==> config.mk <==
export PLATFORM = ihp-sg13g2
export DESIGN_NAME = branch_resolver
export DESIGN_NICKNAME = d
export VERILOG_FILES = /design/src/rtl/mips_core_pkg.sv /design/src/rtl/branch_fifo.sv /design/src/rtl/branch_resolver.sv
export SDC_FILE = /design/constraint.sdc
export NUM_CORES = 1
export LEC_CHECK = 0
export BUFFER_PORTS_ARGS = -buffer_cell sg13g2_buf_2
export CAP_MARGIN = 25
export CORE_ASPECT_RATIO = 0.7
export CORE_MARGIN = 35
export CORE_UTILIZATION = 45
export DETAILED_ROUTE_END_ITERATION = 8
export PLACE_DENSITY = 0.78
export SKIP_CTS_REPAIR_TIMING = 1
export SKIP_LAST_GASP = 1
export SYNTH_ARGS = -nofsm -noshare
export SYNTH_HDL_FRONTEND = slang
export SYNTH_SLANG_ARGS = --single-unit
==> constraint.sdc <==
create_clock -name clk -period 1.4 [get_ports clk]
set_input_delay 0 -clock clk [delete_from_list [all_inputs] [get_ports clk]]
set_output_delay 0 -clock clk [all_outputs]
set_load 0.02 [all_outputs]
==> src/rtl/mips_core_pkg.sv <==
// Shared core types: branch outcome encoding and the in-flight branch record
// held by the execute-side branch resolver.
`ifndef ADDR_WIDTH
`define ADDR_WIDTH 32
`endif

package mips_core_pkg;

  localparam int PC_W = `ADDR_WIDTH;

  typedef enum logic {
    NOT_TAKEN = 1'b0,
    TAKEN     = 1'b1
  } BranchOutcome;

  typedef struct packed {
    logic [PC_W-1:0] pc;
    BranchOutcome    prediction;
    logic [PC_W-1:0] recovery_target;
  } branch_entry_t;

endpackage

==> src/rtl/branch_fifo.sv <==
// Circular buffer of in-flight branch records with a flush that keeps only
// the head being popped, discarding everything younger.
module branch_fifo #(
  parameter int  DEPTH   = 4,
  parameter type entry_t = logic
) (
  input  logic                     clk,
  input  logic                     rst_n,
  input  logic                     push,
  input  entry_t                   push_data,
  input  logic                     pop,
  input  logic                     flush_younger,
  output entry_t                   head,
  output logic [$clog2(DEPTH):0]   count,
  output logic                     full,
  output logic                     empty
);

  localparam int PTR_W = $clog2(DEPTH);

  entry_t           mem [DEPTH];
  logic [PTR_W-1:0] wr_ptr;
  logic [PTR_W-1:0] rd_ptr;
  logic [PTR_W:0]   count_q;

  always_ff @(posedge clk) begin
    if (!rst_n) begin
      wr_ptr  <= '0;
      rd_ptr  <= '0;
      count_q <= '0;
    end else if (flush_younger) begin
      // The head is consumed and every younger slot is reclaimed.
      rd_ptr  <= rd_ptr + 1'b1;
      wr_ptr  <= rd_ptr + 1'b1;
      count_q <= '0;
    end else begin
      if (push) wr_ptr <= wr_ptr + 1'b1;
      if (pop)  rd_ptr <= rd_ptr + 1'b1;
      case ({push, pop})
        2'b10:   count_q <= count_q + 1'b1;
        2'b01:   count_q <= count_q - 1'b1;
        default: count_q <= count_q;
      endcase
    end
  end

  always_ff @(posedge clk) begin
    if (push && !flush_younger) mem[wr_ptr] <= push_data;
  end

  assign head  = mem[rd_ptr];
  assign count = count_q;
  assign full  = (count_q == (PTR_W+1)'(DEPTH));
  assign empty = (count_q == '0);

endmodule

==> src/rtl/branch_resolver.sv <==
// Tracks predicted conditional branches until execute resolves them, emits
// the predictor training record, the mispredict redirect and statistics.
module branch_resolver
  import mips_core_pkg::*;
#(
  parameter int DEPTH      = 4,
  parameter int ADDR_WIDTH = `ADDR_WIDTH,
  parameter int CNT_WIDTH  = 32
) (
  input  logic                     clk,
  input  logic                     rst_n,
  input  logic                     i_push_valid,
  input  logic [ADDR_WIDTH-1:0]    i_push_pc,
  input  BranchOutcome             i_push_prediction,
  input  logic [ADDR_WIDTH-1:0]    i_push_recovery_target,
  output logic                     o_full,
  output logic                     o_empty,
  output logic [$clog2(DEPTH):0]   o_count,
  input  logic                     i_res_valid,
  input  BranchOutcome             i_res_outcome,
  output logic                     o_fb_valid,
  output logic [ADDR_WIDTH-1:0]    o_fb_pc,
  output BranchOutcome             o_fb_prediction,
  output BranchOutcome             o_fb_outcome,
  output logic                     o_redirect_valid,
  output logic [ADDR_WIDTH-1:0]    o_redirect_pc,
  output logic [CNT_WIDTH-1:0]     o_branch_count,
  output logic [CNT_WIDTH-1:0]     o_miss_count,
  output logic [1:0]               o_err
);

  function automatic logic [CNT_WIDTH-1:0] sat_inc(input logic [CNT_WIDTH-1:0] v);
    return (&v) ? v : v + 1'b1;
  endfunction

  branch_entry_t push_entry;
  branch_entry_t head;
  logic          res_ok;
  logic          mispredict;
  logic          push_ok;
  logic          push_drop;

  assign push_entry = '{pc: i_push_pc, prediction: i_push_prediction,
                        recovery_target: i_push_recovery_target};

  assign res_ok     = i_res_valid && !o_empty;
  assign mispredict = res_ok && (head.prediction != i_res_outcome);
  // A full queue still accepts a push when a correct resolve frees the head.
  assign push_ok    = i_push_valid && !mispredict && (!o_full || res_ok);
  assign push_drop  = i_push_valid && o_full && !res_ok;

  branch_fifo #(
    .DEPTH   (DEPTH),
    .entry_t (branch_entry_t)
  ) u_fifo (
    .clk           (clk),
    .rst_n         (rst_n),
    .push          (push_ok),
    .push_data     (push_entry),
    .pop           (res_ok),
    .flush_younger (mispredict),
    .head          (head),
    .count         (o_count),
    .full          (o_full),
    .empty         (o_empty)
  );

  // Stage p1: feedback/redirect registers, one cycle after resolve.
  always_ff @(posedge clk) begin
    if (!rst_n) begin
      o_fb_valid       <= 1'b0;
      o_fb_pc          <= '0;
      o_fb_prediction  <= NOT_TAKEN;
      o_fb_outcome     <= NOT_TAKEN;
      o_redirect_valid <= 1'b0;
      o_redirect_pc    <= '0;
      o_branch_count   <= '0;
      o_miss_count     <= '0;
      o_err            <= 2'b00;
    end else begin
      o_fb_valid       <= res_ok;
      o_redirect_valid <= mispredict;
      if (res_ok) begin
        o_fb_pc         <= head.pc;
        o_fb_prediction <= head.prediction;
        o_fb_outcome    <= i_res_outcome;
        o_branch_count  <= sat_inc(o_branch_count);
      end
      if (mispredict) begin
        o_redirect_pc <= head.recovery_target;
        o_miss_count  <= sat_inc(o_miss_count);
      end
      if (push_drop)                o_err[0] <= 1'b1;
      if (i_res_valid && o_empty)   o_err[1] <= 1'b1;
    end
  end

endmodule
* Word-level counts from Yosys, hierarchy flattened
Memories as Yosys holds them, arrays and structs flattened. A register that Yosys moved wholly into a read port is not among the register bits.
Cells that the tools add are included.
** Storage, ports and cells
- Flip-flop bits (word level) :: 141
- Bits in writable memories :: 260
- Logic and storage cells :: 58
- Memories kept :: 1
** Operators by class
- $add $sub $neg :: 6
- Eq/ne operators :: 4
- Multiplexer cells :: 9
- Bitwise operators :: 3
- Reductions and logical operators :: 22
** Memories
- u_fifo.mem :: depth 4, bits a word 65, read ports 1, clocked after memory_dff 1, wr ports 1, line branch_fifo.sv:21 : entry_t mem [DEPTH];
** Operators by type and width (number)
- $add 32x1->32 const B :: 2
- $reduce_and 32->1 :: 2
- $mux 2 :: 6
- $logic_and 1x1->1 :: 8
- $pmux 3 s2 :: 1
- $reduce_bool 2->1 :: 3
- $add 2x1->2 const B :: 2
- $logic_not 1->1 :: 4
- $reduce_and 2->1 :: 2
- $add 3x1->3 const B :: 1
- $eq 3x3->1 const B :: 1
- $logic_not 3->1 :: 1
- $not 1->1 :: 3
- $sub 3x1->3 const B :: 1
- $eq 2x1->1 const B :: 1
- $eq 2x2->1 const B :: 1
- $mux 1 :: 2
- $reduce_or 2->1 :: 1
- $logic_or 1x1->1 :: 1
- $ne 1x1->1 :: 1

* Longest topological paths before layout
Gate-level depths: netlist of run 1.
- Depth after elaboration :: 10
- Depth in mapped cells :: 10
- Gate-level depth less buffers :: 5

* Hierarchy
Synthesis of run 1 repeated with hierarchy kept, for this count alone.
** Unflattened totals
- Cells, all modules :: 1395
- Area, all modules :: 33878.4 µm²
** By module, submodules not included
- branch_fifo :: instances 1, cells each 687, area each 22014.1 µm², sequential area each 13178.0 µm²
- branch_resolver :: instances 1, cells each 708, area each 11864.4 µm², sequential area each 6564.5 µm²

* Worst setup path before layout of run 1
OpenSTA, ideal clock, no wires.
- Path type :: register -> register
- Start :: register u_fifo.count_q[2] (netlist: u_fifo.count[2])
- End :: memory u_fifo.mem[0][14] in the netlist's numbering
- Arrival :: 1.447 ns
- Required time :: 1.278 ns
- Slack :: -0.169 ns
- Stages on the path, launching flop included :: 11
- Cells stage by stage :: dfrbpq_1 -> buf_4 -> nor3_2 -> nor2_2 -> and2_1 -> buf_1 -> buf_4 -> nor4_2 -> buf_8 -> buf_8 -> mux2_1
** On the way
- Longest elaborated chain between the ends :: 10
- Elaborated cells between the ends (all ways) :: 13
- Classes of those cells :: eq/ne (1); mux (2); reduce/logical (10)
** Ends and longest elaborated chain
- from (decl) :: line branch_fifo.sv:24 : logic [PTR_W:0] count_q;
- from (signal assigned) :: line branch_fifo.sv:40 : 2'b10: count_q <= count_q + 1'b1;
- from (signal assigned) :: line branch_fifo.sv:41 : 2'b01: count_q <= count_q - 1'b1;
- from (signal assigned) :: line branch_fifo.sv:42 : default: count_q <= count_q;
- $logic_not 3->1 (*) :: line branch_fifo.sv:54 : assign empty = (count_q == '0);
- via o_empty :: line branch_resolver.sv:17 : output logic o_empty,
- $logic_not 1->1 (*) :: line branch_resolver.sv:46 : assign res_ok = i_res_valid && !o_empty;
- $logic_and 1x1->1 (*) :: line branch_resolver.sv:46
- $logic_and 1x1->1 :: line branch_resolver.sv:47 : assign mispredict = res_ok && (head.prediction != i_res_outcome);
- $logic_not 1->1 :: line branch_fifo.sv:48, branch_resolver.sv:49
- $logic_and 1x1->1 (2 in series) :: line branch_resolver.sv:49 : assign push_ok = i_push_valid && !mispredict && (!o_full || res_ok);
- $logic_and 1x1->1 (*) :: line branch_fifo.sv:48 : if (push && !flush_younger) mem[wr_ptr] <= push_data;
- $mux 1 (*) :: line branch_fifo.sv:48
- $mux 1 (not written as such) (*) :: line branch_fifo.sv:48
- to (decl) :: line branch_fifo.sv:21
The timed path passes the listed nets; every way through them passes the cells marked *.

==> run_summary.xml, run 1 <==
<?xml version="1.0" encoding="UTF-8"?>
<metrics>
  <group name="outcome">
    <metric name="status" unit="">complete, but fails checks</metric>
    <metric name="failing_checks" unit="">negative hold slack, negative setup slack</metric>
  </group>
  <group name="sta">
    <metric name="drv_slew" unit="">0</metric>
    <metric name="timing.hold.ws" unit="ns">-0.0504</metric>
    <metric name="fmax" unit="MHz">649</metric>
    <metric name="worstMarginPinSlew" unit="ns">0.441</metric>
    <metric name="finalWorstPathRequiredPeriod" unit="ns">1.54</metric>
    <metric name="setup_total_negative_slack" unit="ns">-25.45</metric>
    <metric name="finalWorstSetupSlack" unit="ns">-0.141</metric>
    <metric name="timing.clock.skew" unit="ns">0.00629</metric>
    <metric name="setup_viol_count_final" unit="">314</metric>
    <metric name="finalCritPeriodShare" unit="%">110</metric>
    <metric name="rsz0062_at_grt" unit="">yes</metric>
    <metric name="relSlewSlack" unit="%">82.4</metric>
    <metric name="report.final.hold_viol_count" unit="">4</metric>
    <metric name="drv_fanout" unit="">0</metric>
  </group>
  <group name="critical_path">
    <metric name="cp.arrival" unit="ns">1.70</metric>
    <metric name="worstSetupEndpointType" unit="">flip-flop</metric>
    <metric name="worst_path_slowest_cell" unit="">sg13g2_mux4_1</metric>
    <metric name="max_stage_delay" unit="ns">0.25</metric>
    <metric name="path_class" unit="">flip-flop to flip-flop</metric>
    <metric name="r2r_slack" unit="ns">-0.14</metric>
    <metric name="critical_path.cell_chain" unit="">mux4_1 &gt; xor2_1 &gt; and2_2 &gt; nor4_2 &gt; buf_8 &gt; buf_16 &gt; buf_16 &gt; mux2_1</metric>
    <metric name="cpMostUsedCell" unit="">sg13g2_buf_16</metric>
    <metric name="critical_path.max_fanout" unit="">8</metric>
    <metric name="cp-start-kind" unit="">flip-flop</metric>
    <metric name="required" unit="ns">1.56</metric>
  </group>
  <group name="die">
    <metric name="dieArea" unit="um2">119000</metric>
    <metric name="coreArea" unit="um2">72900</metric>
    <metric name="std_cell_rows" unit="">59</metric>
    <metric name="n_tap_cell" unit="">0</metric>
    <metric name="die_h" unit="um">299</metric>
    <metric name="initial_utilization" unit="%">46.2</metric>
    <metric name="number_of_top_level_pins" unit="">209</metric>
    <metric name="die_w" unit="um">397</metric>
  </group>
  <group name="logic_synthesis">
    <metric name="synth-warning-count" unit="">1</metric>
    <metric name="synth.ff_latch_count" unit="">403</metric>
    <metric name="syn_area" unit="um2">33700</metric>
    <metric name="synthesis.instances" unit="">1432</metric>
    <metric name="yosysUniqueCellTypes" unit="">32</metric>
    <metric name="ys_seq_area_share" unit="%">58.6</metric>
    <metric name="syn_area_per_cell" unit="um2">23.5</metric>
  </group>
  <group name="pwr">
    <metric name="total_power" unit="mW">37.7</metric>
    <metric name="cellPowerDensity" unit="nW/um2">799</metric>
    <metric name="worst_ir_drop_vdd" unit="V">0.0146</metric>
    <metric name="static-leakage-power" unit="nW">2050</metric>
  </group>
  <group name="placed_design">
    <metric name="dpl.hpwl" unit="mm">54.8</metric>
    <metric name="placement.io_buffers" unit="">208</metric>
    <metric name="globalplace.congestion" unit="">0.504</metric>
  </group>
  <group name="detailed_routing">
    <metric name="wire_per_inst" unit="um">31.2</metric>
    <metric name="detail_route_antenna_nets" unit="">0</metric>
    <metric name="metal4_wirelength" unit="mm">1.69</metric>
    <metric name="via_per_inst" unit="">5.75</metric>
    <metric name="wl_metal2" unit="mm">44.6</metric>
    <metric name="dr_total_vias" unit="">13600</metric>
    <metric name="route.metal3.wl" unit="mm">27.5</metric>
    <metric name="number_of_search_and_repair_iterations_in_the_first_detailed_routing_pass" unit="">5</metric>
    <metric name="detail_route.drc_violations" unit="">0</metric>
    <metric name="detailedRoute.firstIterationViolations" unit="">652</metric>
    <metric name="detail_route.wirelength" unit="mm">73.8</metric>
  </group>
  <group name="global_route">
    <metric name="grt_pass1_wl" unit="mm">104</metric>
    <metric name="vias_in_the_first_global_route" unit="">13700</metric>
    <metric name="grt_antenna_before_repair" unit="">0</metric>
    <metric name="groute.usage.overall" unit="%">7.42</metric>
    <metric name="global_route.overflow_total" unit="">0</metric>
    <metric name="maximum_number_of_pins_on_one_net_before_global_route_repair" unit="">9</metric>
  </group>
  <group name="clock_network">
    <metric name="clock_tree.htree_level_count" unit="">3</metric>
    <metric name="clockBufferDepth" unit="">3</metric>
    <metric name="cts.sink_count" unit="">403</metric>
    <metric name="cts_inserted_buffers" unit="">60</metric>
    <metric name="cts_tree" unit="">done</metric>
    <metric name="clock_latency" unit="ns">0.28</metric>
    <metric name="clk_pin_slew_worst_paths" unit="ns">0.02</metric>
    <metric name="clock-root-buffer" unit="">sg13g2_buf_16</metric>
  </group>
  <group name="cells_and_area">
    <metric name="num-nets-final" unit="">2433</metric>
    <metric name="areaGrowthSynthToFinish" unit="%">40.0</metric>
    <metric name="register_area" unit="um2">19800</metric>
    <metric name="insertedDiodeCount" unit="">0</metric>
    <metric name="layout-drive-gt1-share" unit="%">22.5</metric>
    <metric name="multi_input_comb_area" unit="um2">13100</metric>
    <metric name="fill_cells" unit="">3173</metric>
  </group>
  <group name="worst_hold_path">
    <metric name="worst_hold_path_type" unit="">input pin to flip-flop</metric>
  </group>
  <group name="run">
    <metric name="drv_cap" unit="">0</metric>
  </group>
</metrics>
## layer usage
metal	vias up	track usage [%]	part of all wire [%]
Metal2	6304	19.8	60
Metal4	5	0.109	2.3
Metal5	-	0	0.030
Metal3	309	10.7	37
Metal1	6984	-	-
## cell usage after synthesis
cell type	count	share of area (%)
sg13g2_dfrbpq_1	403	59
sg13g2_mux2_1	285	15
sg13g2_nand2_1	157	3.4
sg13g2_a21oi_1	109	2.9
sg13g2_buf_1	71	1.5
sg13g2_mux4_1	65	7.4
sg13g2_nor2_1	45	0.97
sg13g2_o21ai_1	40	1.1
sg13g2_and2_1	30	0.81
sg13g2_nor3_1	29	0.78
sg13g2_inv_1	27	0.44
sg13g2_or3_1	26	0.98
sg13g2_nand3_1	24	0.65
sg13g2_buf_8	23	1.6
sg13g2_nand4_1	21	0.68
sg13g2_buf_2	13	0.35
sg13g2_nor4_1	13	0.42
sg13g2_and3_1	10	0.38
sg13g2_and4_1	8	0.34
sg13g2_or4_1	5	0.22
sg13g2_nand3b_1	4	0.15
sg13g2_nor4_2	4	0.26
sg13g2_buf_4	3	0.13
sg13g2_nor2b_1	3	0.081
sg13g2_xnor2_1	3	0.13
sg13g2_xor2_1	3	0.13
sg13g2_nand2b_1	2	0.054
sg13g2_nor3_2	2	0.097
sg13g2_a22oi_1	1	0.032
sg13g2_nor2_2	1	0.032
sg13g2_or2_1	1	0.027
sg13g2_tiehi	1	0.022
## critical path: cells and delay by family (launching register included)
family,cells,cell delay [ns]
AND/OR/NAND/NOR,2,0.34
flip-flops,1,0.20
multiplexers,2,0.41
buffers and inverters,3,0.35
XOR/XNOR,1,0.13
## flip-flops by register name, indices dropped and copies added (netlist names), named ones only
register / count
u_fifo.wr_ptr: 2
o_miss_count: 32
o_err: 2
o_redirect_valid: 1
o_fb_valid: 1
o_redirect_pc: 32
u_fifo.rd_ptr: 2
o_branch_count: 32
u_fifo.count: 3
u_fifo.mem: 260
o_fb_pc: 32
o_fb_outcome: 1
o_fb_prediction: 1
## logic make-up (layout without fill, tap and decap cells)
| family | Yosys count | in the layout | share of synthesized area [%] |
|---|---|---|---|
| compound gates | 150 | 150 | 4.05 |
| xor+xnor | 6 | 6 | 0.259 |
| buf+inv | 137 | 670 | 4.06 |
| flops | 403 | 403 | 58.6 |
| mux | 350 | 350 | 22.7 |
| other cells | 1 | 403 | 0.0215 |
| simple gates | 385 | 385 | 10.3 |
## power by group
| part | total (mW) | internal (mW) | switching, mW |
|---|---|---|---|
| clock network | 10.3 | 6.84 | 3.41 |
| registers | 21.6 | 20.3 | 1.27 |
| logic | 5.79 | 3.78 | 2.01 |
| total | 37.7 | 31.0 | 6.70 |
## cell usage in the layout (no fill, tap or decap), types with 2 or more instances in the layout
cell type / count
sg13g2_tiehi: 403
sg13g2_dfrbpq_1: 398
sg13g2_mux2_1: 285
sg13g2_buf_2: 244
sg13g2_buf_1: 148
sg13g2_nand2_1: 126
sg13g2_buf_16: 122
sg13g2_a21oi_1: 83
sg13g2_dlygate4sd3_1: 66
sg13g2_mux4_1: 65
sg13g2_buf_8: 49
sg13g2_nor2_1: 44
sg13g2_o21ai_1: 40
sg13g2_nand2_2: 31
sg13g2_and2_1: 28
sg13g2_inv_1: 27
sg13g2_or3_1: 26
sg13g2_a21oi_2: 26
sg13g2_nand3_1: 24
sg13g2_nor3_2: 21
sg13g2_nand4_1: 21
sg13g2_buf_4: 14
sg13g2_nor4_2: 13
sg13g2_nor3_1: 10
sg13g2_and3_1: 9
sg13g2_and4_1: 7
sg13g2_or4_1: 5
sg13g2_dfrbpq_2: 5
sg13g2_nor4_1: 4
sg13g2_nand3b_1: 4
sg13g2_xor2_1: 3
sg13g2_xnor2_1: 3
sg13g2_nand2b_1: 2
sg13g2_nor2_2: 2
sg13g2_nor2b_1: 2
sg13g2_and2_2: 2
## area by class of cell
cell class | count | share of cell area, %
Multi-Input combinational cell | 891 | 27.7
Sequential cell | 403 | 41.9
Clock buffer | 66 | 6.35
Inverter | 27 | 0.312
Tie cell | 403 | 6.20
Timing Repair Buffer | 577 | 17.5
## per-stage QoR
step                instance area, um2  setup slack [ns]  utilization, %  instances  hold WS, ns
global route                     47200            -0.223            64.7       2367       -0.100
global placement                 40300            -0.157            55.3       2172        0.209
floorplan                        37000            -0.129               -       1834        0.106
detailed placement               40300            -0.174            55.3       2172        0.198
finish                           47200            -0.141            64.7       2367      -0.0504
CTS                              43300            -0.187            59.5       2238       -0.129
## path summary, 6_finish.rpt
check                              from           endpoint  cells after the start
max                           flip-flop  u_fifo.mem[0][16]                      8
min          i_push_recovery_target[14]  u_fifo.mem[1][14]                      2
max reg2reg                   flip-flop  u_fifo.mem[0][16]                      8
min reg2reg           o_redirect_pc[19]  o_redirect_pc[19]                      2
No activity file was read; power rests on OpenSTA's default activity.
==> run 2: changes to the inputs <==
- TNS_END_PERCENT: not set -> 50
==> run 2 against run 1 <==
Effect of this change: the run still ends with negative hold slack, negative setup slack unresolved; count of clock-buffer cells in the layout stayed put; cell area is 3.2% lower; clock power hardly changed; sequential share of layout area is 1.4 points higher; via count is 1.1% lower; utilization is 2.1 points lower; largest power group unchanged.
==> run_summary.xml, run 2 (synthesis gave the netlist of run 1 again) <==
<?xml version="1.0" encoding="UTF-8"?>
<metrics>
  <group name="die">
    <metric name="dieArea" unit="um2">119000</metric>
    <metric name="coreArea" unit="um2">72900</metric>
    <metric name="die_h" unit="um">299</metric>
    <metric name="std_cell_rows" unit="">59</metric>
    <metric name="die_w" unit="um">397</metric>
    <metric name="initial_utilization" unit="%">46.2</metric>
    <metric name="n_tap_cell" unit="">0</metric>
    <metric name="number_of_top_level_pins" unit="">209</metric>
  </group>
  <group name="cells_and_area">
    <metric name="register_with_the_most_flip_flops" unit="">u_fifo.mem</metric>
    <metric name="insertedDiodeCount" unit="">0</metric>
    <metric name="mostFrequentLayoutCell" unit="">sg13g2_tiehi</metric>
    <metric name="largest_register_ffs" unit="">260</metric>
    <metric name="areaGrowthSynthToFinish" unit="%">35.5</metric>
    <metric name="most_frequent_cells_in_the_layout" unit="">403 x sg13g2_tiehi, 399 x sg13g2_dfrbpq_1, 285 x sg13g2_mux2_1</metric>
    <metric name="num-nets-final" unit="">2406</metric>
    <metric name="layout-drive-gt1-share" unit="%">19.3</metric>
  </group>
  <group name="placed_design">
    <metric name="pre_cts_ws" unit="ns">-0.196</metric>
    <metric name="placement.io_buffers" unit="">208</metric>
    <metric name="dpl.hpwl" unit="mm">55.9</metric>
    <metric name="globalplace.congestion" unit="">0.504</metric>
  </group>
  <group name="clock_network">
    <metric name="clk_pin_slew_worst_paths" unit="ns">0.03</metric>
    <metric name="clock_latency" unit="ns">0.28</metric>
    <metric name="clockBufferDepth" unit="">3</metric>
    <metric name="cts_tree" unit="">done</metric>
    <metric name="cts.sink_count" unit="">403</metric>
    <metric name="clock_tree.htree_level_count" unit="">3</metric>
    <metric name="cts_inserted_buffers" unit="">60</metric>
    <metric name="clock-root-buffer" unit="">sg13g2_buf_16</metric>
  </group>
  <group name="global_route">
    <metric name="global_route.overflow_total" unit="">0</metric>
    <metric name="grt_antenna_before_repair" unit="">0</metric>
    <metric name="maximum_number_of_pins_on_one_net_before_global_route_repair" unit="">9</metric>
    <metric name="groute.usage.overall" unit="%">7.50</metric>
    <metric name="grt_pass1_wl" unit="mm">105</metric>
    <metric name="vias_in_the_first_global_route" unit="">13900</metric>
  </group>
  <group name="critical_path">
    <metric name="critical_path.max_fanout" unit="">6</metric>
    <metric name="worstSetupEndpointType" unit="">flip-flop</metric>
    <metric name="critical_path.cell_chain" unit="">mux4_1 &gt; xor2_1 &gt; and2_2 &gt; nor4_2 &gt; buf_4 &gt; buf_16 &gt; buf_4 &gt; mux2_1</metric>
    <metric name="cp.arrival" unit="ns">1.69</metric>
    <metric name="worst_path_slowest_cell" unit="">sg13g2_mux4_1</metric>
    <metric name="cp-start-kind" unit="">flip-flop</metric>
    <metric name="cpMostUsedCell" unit="">sg13g2_buf_4</metric>
    <metric name="required" unit="ns">1.56</metric>
    <metric name="path_class" unit="">flip-flop to flip-flop</metric>
    <metric name="max_stage_delay" unit="ns">0.26</metric>
  </group>
  <group name="pwr">
    <metric name="static-leakage-power" unit="nW">2100</metric>
    <metric name="worst_ir_drop_vdd" unit="V">0.0167</metric>
    <metric name="cellPowerDensity" unit="nW/um2">820</metric>
  </group>
  <group name="detailed_routing">
    <metric name="detail_route.wirelength" unit="mm">73.5</metric>
    <metric name="dr_total_vias" unit="">13500</metric>
    <metric name="detail_route.drc_violations" unit="">0</metric>
    <metric name="wire_per_inst" unit="um">31.4</metric>
    <metric name="detailedRoute.firstIterationViolations" unit="">721</metric>
    <metric name="number_of_search_and_repair_iterations_in_the_first_detailed_routing_pass" unit="">4</metric>
    <metric name="detail_route_antenna_nets" unit="">0</metric>
    <metric name="via_per_inst" unit="">5.75</metric>
  </group>
  <group name="outcome">
    <metric name="status" unit="">complete, but fails checks</metric>
    <metric name="failing_checks" unit="">negative hold slack, negative setup slack</metric>
  </group>
  <group name="sta">
    <metric name="drv_fanout" unit="">0</metric>
    <metric name="drv_slew" unit="">0</metric>
    <metric name="setup_viol_count_final" unit="">338</metric>
    <metric name="fmax" unit="MHz">655</metric>
    <metric name="rsz0062_at_grt" unit="">yes</metric>
    <metric name="finalCritPeriodShare" unit="%">109</metric>
    <metric name="finalWorstSetupSlack" unit="ns">-0.128</metric>
    <metric name="worstMarginPinSlew" unit="ns">0.376</metric>
    <metric name="timing.hold.ws" unit="ns">-0.0509</metric>
    <metric name="finalWorstPathRequiredPeriod" unit="ns">1.53</metric>
    <metric name="report.final.hold_viol_count" unit="">4</metric>
    <metric name="timing.clock.skew" unit="ns">0.00701</metric>
    <metric name="setup_total_negative_slack" unit="ns">-25.94</metric>
    <metric name="relSlewSlack" unit="%">85.0</metric>
  </group>
  <group name="worst_hold_path">
    <metric name="hold_start" unit="">i_push_pc[9]</metric>
    <metric name="worst_hold_path_type" unit="">input pin to flip-flop</metric>
  </group>
  <group name="run">
    <metric name="drv_cap" unit="">0</metric>
  </group>
</metrics>
run 2: path summary, 6_finish.rpt:
check / end / slack [ns] / depth (start not counted)
setup reg to reg: u_fifo.mem[2][63] / -0.13 / 8
hold / removal: u_fifo.mem[3][42] / -0.05 / 2
setup / recovery: u_fifo.mem[2][63] / -0.13 / 8
hold reg to reg: o_err[1] / 0.29 / 2
run 2: area by class of cell:
class / instances / area, um2
Inverter: 27 / 147
Fill cell: 3313 / 27300
Tie cell: 403 / 2920
Timing Repair Buffer: 550 / 7010
Clock buffer: 66 / 2990
Multi-Input combinational cell: 891 / 12800
Sequential cell: 403 / 19700
run 2: critical path: cells and delay by family (launching register included):
family,cells,cell delay [ns]
mux,2,0.42
simple gates,2,0.31
flops,1,0.20
buf+inv,3,0.35
xor+xnor,1,0.13
run 2: layer usage:
| metal | part of all wire, % | vias to the layer above | global-route usage [%] | wire length, um |
|---|---|---|---|---|
| Metal1 | - | 6952 | - | - |
| Metal2 | 60 | 6262 | 19.8 | 44200 |
| Metal3 | 38 | 232 | 11.0 | 28000 |
| Metal4 | 1.8 | 5 | 0.0598 | 1320 |
| Metal5 | 0.039 | - | 0 | 29 |
run 2: metrics by stage:
stage	util (%)	power, mW	cells	instance area [um2]
floorplan	-	24.9	1834	36800
global placement	54.7	26.3	2173	39900
detailed placement	54.7	26.6	2173	39900
CTS	58.8	36.9	2239	42900
global route	62.6	38.6	2340	45700
finish	62.6	37.4	2340	45700
run 2: power by group:
part | switching [mW] | internal [mW] | total [mW]
clock network | 3.45 | 6.84 | 10.3
registers | 1.29 | 20.3 | 21.6
logic | 1.99 | 3.53 | 5.52
